File: src/rtl/lbm_sweep_ctrl.sv
// Raster-order sweep sequencer for one lattice-Boltzmann streaming pass.
// Issues each cell's (hor, vert) on all 9 neighbour lanes and emits a delayed write-back coordinate.
module lbm_sweep_ctrl #(
  parameter int HPIXELS      = 205,
  parameter int VPIXELS      = 154,
  parameter int LATENCY      = 3,
  parameter int READ_LATENCY = 2,
  localparam int HOR_SIZE    = $clog2(HPIXELS),
  localparam int VERT_SIZE   = $clog2(VPIXELS),
  localparam int D           = LATENCY + READ_LATENCY
) (
  input  logic                            clk_in,
  input  logic                            rst_in,
  input  logic                            start_in,
  input  logic                            stall_in,
  output logic [8:0][HOR_SIZE-1:0]        hor_out,
  output logic [8:0][VERT_SIZE-1:0]       vert_out,
  output logic                            valid_out,
  output logic                            wb_valid_out,
  output logic [HOR_SIZE-1:0]             wb_hor_out,
  output logic [VERT_SIZE-1:0]            wb_vert_out,
  output logic                            busy_out,
  output logic                            done_out,
  output logic [15:0]                     frame_count_out
);

  localparam logic [1:0] ST_IDLE  = 2'd0;
  localparam logic [1:0] ST_SWEEP = 2'd1;
  localparam logic [1:0] ST_DRAIN = 2'd2;
  localparam logic [1:0] ST_DONE  = 2'd3;

  localparam int DW = $clog2(D + 1);
  localparam logic [HOR_SIZE-1:0]  COL_LAST   = HOR_SIZE'(HPIXELS - 1);
  localparam logic [VERT_SIZE-1:0] ROW_LAST   = VERT_SIZE'(VPIXELS - 1);
  localparam logic [DW-1:0]        DRAIN_LAST = DW'(D);

  logic [1:0]           state_q, state_d;
  logic [HOR_SIZE-1:0]  col_q, col_d;
  logic [VERT_SIZE-1:0] row_q, row_d;
  logic [DW-1:0]        drain_q, drain_d;
  logic                 vld_q, vld_d;
  logic [HOR_SIZE-1:0]  hor_q, hor_d;
  logic [VERT_SIZE-1:0] vert_q, vert_d;
  logic                 busy_q, busy_d;
  logic                 done_q, done_d;
  logic [15:0]          frame_count_q, frame_count_d;

  logic                 issue;
  logic [HOR_SIZE-1:0]  cur_col;
  logic [VERT_SIZE-1:0] cur_row;

  logic                 dly_vld_q  [D];
  logic                 dly_vld_d  [D];
  logic [HOR_SIZE-1:0]  dly_hor_q  [D];
  logic [HOR_SIZE-1:0]  dly_hor_d  [D];
  logic [VERT_SIZE-1:0] dly_vert_q [D];
  logic [VERT_SIZE-1:0] dly_vert_d [D];

  always_comb begin
    state_d       = state_q;
    col_d         = col_q;
    row_d         = row_q;
    drain_d       = drain_q;
    vld_d         = 1'b0;
    hor_d         = hor_q;
    vert_d        = vert_q;
    done_d        = 1'b0;
    frame_count_d = frame_count_q;
    issue         = 1'b0;
    cur_col       = col_q;
    cur_row       = row_q;

    case (state_q)
      ST_IDLE: begin
        // The start edge itself issues cell (0,0) so the first cell appears one cycle later.
        if (start_in) begin
          issue   = 1'b1;
          cur_col = '0;
          cur_row = '0;
          state_d = ST_SWEEP;
        end
      end
      ST_SWEEP: issue = !stall_in;
      ST_DRAIN: begin
        if (drain_q == DRAIN_LAST) begin
          state_d = ST_DONE;
          done_d  = 1'b1;
        end else begin
          drain_d = drain_q + 1'b1;
        end
      end
      ST_DONE: begin
        state_d       = ST_IDLE;
        frame_count_d = frame_count_q + 16'd1;
      end
      default: state_d = ST_IDLE;
    endcase

    if (issue) begin
      vld_d  = 1'b1;
      hor_d  = cur_col;
      vert_d = cur_row;
      if (cur_col == COL_LAST) begin
        col_d = '0;
        if (cur_row == ROW_LAST) begin
          row_d   = '0;
          drain_d = '0;
          state_d = ST_DRAIN;
        end else begin
          row_d = cur_row + 1'b1;
        end
      end else begin
        col_d = cur_col + 1'b1;
      end
    end

    busy_d = (state_d != ST_IDLE);
  end

  // Write-back delay line: shifts every cycle, independent of stall.
  always_comb begin
    dly_vld_d[0]  = vld_q;
    dly_hor_d[0]  = hor_q;
    dly_vert_d[0] = vert_q;
    for (int i = 1; i < D; i++) begin
      dly_vld_d[i]  = dly_vld_q[i-1];
      dly_hor_d[i]  = dly_hor_q[i-1];
      dly_vert_d[i] = dly_vert_q[i-1];
    end
  end

  always_ff @(posedge clk_in or posedge rst_in) begin
    if (rst_in) begin
      state_q       <= ST_IDLE;
      col_q         <= '0;
      row_q         <= '0;
      drain_q       <= '0;
      vld_q         <= 1'b0;
      hor_q         <= '0;
      vert_q        <= '0;
      busy_q        <= 1'b0;
      done_q        <= 1'b0;
      frame_count_q <= '0;
      for (int i = 0; i < D; i++) begin
        dly_vld_q[i]  <= 1'b0;
        dly_hor_q[i]  <= '0;
        dly_vert_q[i] <= '0;
      end
    end else begin
      state_q       <= state_d;
      col_q         <= col_d;
      row_q         <= row_d;
      drain_q       <= drain_d;
      vld_q         <= vld_d;
      hor_q         <= hor_d;
      vert_q        <= vert_d;
      busy_q        <= busy_d;
      done_q        <= done_d;
      frame_count_q <= frame_count_d;
      for (int i = 0; i < D; i++) begin
        dly_vld_q[i]  <= dly_vld_d[i];
        dly_hor_q[i]  <= dly_hor_d[i];
        dly_vert_q[i] <= dly_vert_d[i];
      end
    end
  end

  assign hor_out         = {9{hor_q}};
  assign vert_out        = {9{vert_q}};
  assign valid_out       = vld_q;
  assign wb_valid_out    = dly_vld_q[D-1];
  assign wb_hor_out      = dly_hor_q[D-1];
  assign wb_vert_out     = dly_vert_q[D-1];
  assign busy_out        = busy_q;
  assign done_out        = done_q;
  assign frame_count_out = frame_count_q;

endmodule

File: config.mk
export PLATFORM = asap7
export DESIGN_NAME = lbm_sweep_ctrl
export DESIGN_NICKNAME = d
export VERILOG_FILES = /design/src/rtl/lbm_sweep_ctrl.sv
export SDC_FILE = /design/constraint.sdc
export NUM_CORES = 1
export LEC_CHECK = 0
export ABC_CLOCK_PERIOD_IN_PS = 750
export BUFFER_PORTS_ARGS = -buffer_cell BUFx2_ASAP7_75t_R
export CORE_UTILIZATION = 29
export CORNER = WC
export CTS_BUF_LIST = BUFx4_ASAP7_75t_R BUFx8_ASAP7_75t_R
export DETAILED_ROUTE_END_ITERATION = 6
export PLACE_DENSITY = 0.58
export REMOVE_ABC_BUFFERS = 1
export SLEW_MARGIN = 20
export SYNTH_ARGS = -nofsm -noshare
export SYNTH_HDL_FRONTEND = slang
export SYNTH_SLANG_ARGS = --single-unit
File: constraint.sdc
# times in ps, capacitances in fF
create_clock -name clk_in -period 750 [get_ports clk_in]
set_clock_uncertainty 10 [all_clocks]
set_input_delay 75 -clock clk_in [delete_from_list [all_inputs] [get_ports clk_in]]
set_output_delay 75 -clock clk_in [all_outputs]
set_load 2 [all_outputs]
==> results of run 1 <==
-- cell usage after synthesis (all sizes together) (6+ instances only) --
| cell | count | area [sq um] |
|---|---|---|
| INV | 143 | 6.25 |
| AO21 | 14 | 1.22 |
| AND2 | 16 | 1.40 |
| BUF | 159 | 11.7 |
| OR3 | 23 | 2.01 |
| OA21 | 10 | 1.02 |
| NAND2 | 6 | 0.525 |
| OR4 | 12 | 1.27 |
| AND4 | 6 | 0.612 |
| DFFASRHQN | 141 | 53.5 |
| NOR2 | 8 | 0.700 |
| OAI21 | 24 | 2.80 |
| XNOR2 | 13 | 2.10 |
-- kinds of logic (layout without fill, tap and decap cells) --
kind of cell | count (synthesis) | count (layout) | share of synthesized area, %
AOI/OAI and AO/OA | 58 | 58 | 7.40
and+or+nand+nor | 91 | 91 | 9.84
other | 1 | 141 | 0.0492
xor gates and xnor gates | 13 | 13 | 2.36
buffers and inverters | 302 | 364 | 20.2
DFF | 141 | 141 | 60.1
-- power by group --
part / internal (mW) / total, mW / switching (mW)
Clock: 0.0689 / 0.144 / 0.0747
Combinational: 0.105 / 0.247 / 0.142
Sequential: 0.242 / 0.273 / 0.0312
-- registers in the layout (all words and copies together) (netlist names) --
register	cells
dly_hor_d	32
dly_vert_d	32
frame_count_out	16
col_q	8
hor_q	8
row_q	8
vert_q	8
wb_hor_out	8
wb_vert_out	8
dly_vld_d	4
drain_q	3
state_q	2
busy_out	1
done_out	1
valid_out	1
wb_valid_out	1
-- critical path: cells and delay by family (launching register included) --
family,cells,cell delay (ps)
compound gates,1,15
flops,1,146
simple gates,4,363
-- routing by layer --
layer / GRT usage [%] / routed length (um) / up-vias
M1: - / - / 1912
M2: 8.63 / 486 / 2649
M3: 9.60 / 745 / 268
M4: 1.56 / 72 / 168
M5: 2.48 / 111 / 0
M6: 0 / 0 / 0
M7: 0 / 0 / -
-- worst paths after layout --
kind                                       to  slack [ps]     startpoint
setup reg to reg                     row_q[1]         177     state_q[0]
hold / removal                       hor_q[3]          21       stall_in
min in group asynchronous      wb_vert_out[0]          23         rst_in
hold reg to reg                 dly_hor_d[10]          50  dly_hor_d[18]
max in group asynchronous  frame_count_out[1]         496         rst_in
setup / recovery                     row_q[1]         177     state_q[0]
-- cell usage in the layout (no fill, tap or decap), types with 8 or more instances in the layout --
cell type	Yosys	final
OR3x1	23	23
BUFx2	157	188
OR4x1	9	9
XNOR2x2	12	12
AO21x1	14	14
OA21x2	10	10
INVx1	143	142
OAI21x1	24	24
AND2x2	16	16
DFFASRHQNx1	141	141
TIEHIx1	1	141
NOR2x1	8	8
BUFx8	0	16
-- per-stage QoR --
step / instances / hold slack [ps]
global route: 936 / 12.9
detailed placement: 902 / 57.6
floorplan: 587 / 57.2
CTS: 935 / 0.571
global placement: 902 / 57.2
finish: 936 / 21.4
-- cell type report --
cell class	count	area (sq um)	area share [%]
Clock buffer	17	2.90	2.73
Clock inverter	15	2.42	2.28
Inverter	143	6.30	5.93
Multi-Input combinational cell	162	17.4	16.4
Sequential cell	141	53.5	50.3
Tap cell	128	3.73	3.51
Tie cell	141	6.17	5.80
Timing Repair Buffer	189	13.9	13.0
==> flow_summary.ini, run 1 <==
[critical_path]
path_max_fanout = 15
crit_path_max_incr_delay_ps = 146
path_cells = AND3x1 -> OR5x1 -> OR5x1 -> OR5x1 -> OAI21x1
end_kind = flip-flop
crit_type = flip-flop to flip-flop
worst_r2r_path_depth = 5
startpoint_type = flip-flop
required_ps = 818
path_common_cell = OR5x1
worstPathArrival_ps = 642
crit_path_top_delay_cell = DFFASRHQNx1

[floorplanning]
fp.dieW_um = 19.5
io_pins = 184
coreArea_sq_um = 301
start_util_pct = 29.5
dieHeight_um = 19.5
num_rows = 64
die_area_sq_um = 381

[layout]
layout.nets = 799
design_area_sq_um = 106
n_antenna_cell = 0
syn_to_final_growth_pct = 19.5
drive_above_1_share_pct = 33.8
final_util_pct = 35.3
n_fill_cell = 1463

[global_route]
grt_pass1_wl_um = 2210
grt_pass1_vias = 4520
overflow = 0
grtUsageTotal_pct = 4.55
grt_max_degree = 80

[clock_tree]
root_buffer = BUFx4
cts_buffer_depth = 2
cts.sinks = 141
postCtsSetupBuffers = 0
numCtsBuffers = 17
hold_buffers = 1
clk_transition_reported_paths_ps = 27
cts.htree.levels = 4
cts_tree = done
clk_latency_ps = 115
cts-resized-gates = 0

[route]
drt_pass1_iterations = 2
drt.antenna.violating_nets = 0
vias = 4997
avgViaCountPerCell = 5.34
drc_errors = 0
wire_per_inst_um = 1.51
drtIter0Drc = 130
wl_um = 1420

[power]
totalPowerFinal_uw = 664
p_leak_nw = 960
power.density_nw_per_um2 = 6250
ir_drop_v = 0.00138

[flow_run]
cap_viol_max_count = 0

[logic_synthesis]
syn-cell-area_sq_um = 88.9
synthArstFlopShare_pct = 100
synthDistinctLibCells = 28
synth_seq_cells = 141
yosys_warnings = 1
synth_seq_area_share_pct = 60.1
synthCells = 606
ys.flop_type = DFFASRHQNx1
syn_avg_cell_area_sq_um = 0.147

[placed_design]
dpl-instance-area_sq_um = 101
gp_congestion = 0.546
preCtsSetupSlack_ps = 184
dp_hpwl_um = 1040
portBuffers = 183

[timing]
fin_setup_tns_ps = 0
hold_viol_final = 0
min_period_over_period_pct = 76.5
drv_slew = 0
setup_ws_ps = 177
rsz0062_at_grt = false
layout_min_cycle_time_ps = 573
setup_violations = 0
maxSlewHeadroom_pct = 30.3
fmax_mhz = 1740
max_slew.worst_pin.slew_ps = 223

[min_path]
holdCritPathClass = primary input to flip-flop
hold_depth = 4

[outcome]
status = complete, no violations
Note: power is estimated with default switching activity, not from simulation.
==> run 2: changes to the inputs <==
--- a/config.mk
+++ b/config.mk
@@ -5,7 +5,7 @@
 export SDC_FILE = /design/constraint.sdc
 export NUM_CORES = 1
 export LEC_CHECK = 0
-export ABC_CLOCK_PERIOD_IN_PS = 750
+export ABC_CLOCK_PERIOD_IN_PS = 470
 export BUFFER_PORTS_ARGS = -buffer_cell BUFx2_ASAP7_75t_R
 export CORE_UTILIZATION = 29
 export CORNER = WC
==> constraint.sdc (replaced) <==
# times in ps, capacitances in fF
create_clock -name clk_in -period 470 [get_ports clk_in]
set_clock_uncertainty 10 [all_clocks]
set_input_delay 47 -clock clk_in [delete_from_list [all_inputs] [get_ports clk_in]]
set_output_delay 47 -clock clk_in [all_outputs]
set_load 2 [all_outputs]
==> run 2 against run 1 <==
  * The flow now finishes with violations (negative setup slack)
  * Sequential share of layout area decreased by 1.3 points
  * Count of clock-buffer cells in the layout up 1
  * Die area unchanged
  * Combinational power increased by 68%
  * Critical path type unchanged
  * Highest routed layer unchanged
==> flow_summary.ini, run 2 (synthesis gave the netlist of run 1 again) <==
[outcome]
status = complete, but fails checks
violations = negative setup slack

[route]
wl_m2_um = 497
wl_um = 1450
avgViaCountPerCell = 5.31
drc_errors = 0
drt_pass1_iterations = 3
dr_wl_m3_um = 759
drt.antenna.violating_nets = 0
vias = 5197
wire_per_inst_um = 1.48
dr.max_layer_used = M5
drtIter0Drc = 127
route.m4.wl_um = 75

[layout]
final_util_pct = 36.2
final_common_cell = BUFx2
syn_to_final_growth_pct = 22.7
n_fill_cell = 1467
drive_above_1_share_pct = 37.3
layout_common_cells = 220 x BUFx2, 142 x INVx1, 141 x DFFASRHQNx1, 141 x TIEHIx1, 24 x OAI21x1
layout.nets = 841
n_antenna_cell = 0
multiInputGateArea_sq_um = 17.6
design_area_sq_um = 109
final_cells = 978
seq_area_sq_um = 53.5

[floorplanning]
fp.dieW_um = 19.5
coreArea_sq_um = 301
num_rows = 64
start_util_pct = 29.5
io_pins = 184
dieHeight_um = 19.5
die_area_sq_um = 381

[timing]
max_slew.worst_pin.slew_ps = 195
rsz0062_at_grt = true
setup_violations = 5
min_period_over_period_pct = 103
drv_slew = 0
fmax_mhz = 2060
layout_min_cycle_time_ps = 486
hold_viol_final = 0
maxSlewHeadroom_pct = 39.0
setup_ws_ps = -15.9

[placed_design]
gp_congestion = 0.538
placed_cells = 936
dpl-instance-area_sq_um = 103
portBuffers = 183
dp_hpwl_um = 1090

[clock_tree]
cts_tree = done
clk_latency_ps = 115
cts.sinks = 141
numCtsBuffers = 17
root_buffer = BUFx4
cts.htree.levels = 4
clk_transition_reported_paths_ps = 26
cts_buffer_depth = 2

[flow_run]
cap_viol_max_count = 0

[global_route]
grt_max_degree = 52
overflow = 0
grtUsageTotal_pct = 4.74
grt_pass1_vias = 4789
grt_pass1_wl_um = 2310

[critical_path]
path_common_cell = OR4x2
critPathLaunch = state_q[1]
crit_path_top_delay_cell = DFFASRHQNx1
crit_path_max_incr_delay_ps = 117
startpoint_type = flip-flop
end_kind = flip-flop
path_buf_inv = 0
path_max_fanout = 5
crit_type = flip-flop to flip-flop
worst_r2r_startpoint = state_q[1]
path_cells = OR5x2 -> OR4x2 -> OR4x2 -> OR3x1 -> XNOR2x1
crit_family = simple AND/OR/NAND/NOR gates
worstPathArrival_ps = 558
required_ps = 542

[power]
ir_drop_v = 0.00240
power.density_nw_per_um2 = 9810
p_leak_nw = 1040
totalPowerFinal_mw = 1.07

[min_path]
holdCritPathClass = primary input to flip-flop
min_from = stall_in
[run 2: metrics by stage]
stage               worst slack [ps]  TNS [ps]  hold slack [ps]
floorplan                       -259    -40954             53.5
finish                         -15.9     -46.3             14.2
detailed placement             -11.2     -36.8             57.6
global route                   -24.5     -97.2             8.45
CTS                            -14.4     -46.3             11.4
global placement               -7.30     -16.9             57.2
[run 2: final cells by class]
type	instances	area share (%)
sequential	141	49.0
multi-input combinational	162	16.1
timing repair buffer	231	15.7
inverter	143	5.77
tie	141	5.65
tap	128	3.42
clock buffer	18	2.82
clock inverter	14	1.46
[run 2: routing by layer]
layer / vias up / track usage, %
M4: 159 / 1.60
M3: 266 / 10.1
M1: 1995 / -
M5: 0 / 2.61
M7: - / 0
M2: 2777 / 8.92
M6: 0 / 0
[run 2: what timing repair did]
action,CTS,global route
pin swaps,7,5
setup buffers,5,1
hold buffers,4,0
gates resized for setup,4,4
endpoints found under the setup margin,8,11
hold endpoints to repair,48,0
[run 2: worst reg2reg max path, stage delays in order, from the launching register on]
cell,delay [ps]
DFFASRHQNx1,117
OR5x2,97
OR4x2,75
OR4x2,78
OR3x1,56
XNOR2x1,20
[run 2: path summary, 6_finish.rpt]
check,to,slack [ps],cells after the start
min in group asynchronous,wb_vert_out[4],15,4
worst max register to register,frame_count_out[15],-16,5
worst max-delay path,frame_count_out[15],-16,5
max in group asynchronous,dly_vert_d[17],282,5
worst min-delay path,hor_q[3],14,5
worst min register to register,dly_hor_d[16],50,1
[run 2: where the power goes]
group / internal, mW / switching (mW) / total [mW]
Clock: 0.113 / 0.114 / 0.227
Combinational: 0.178 / 0.236 / 0.414
Sequential: 0.386 / 0.0430 / 0.429
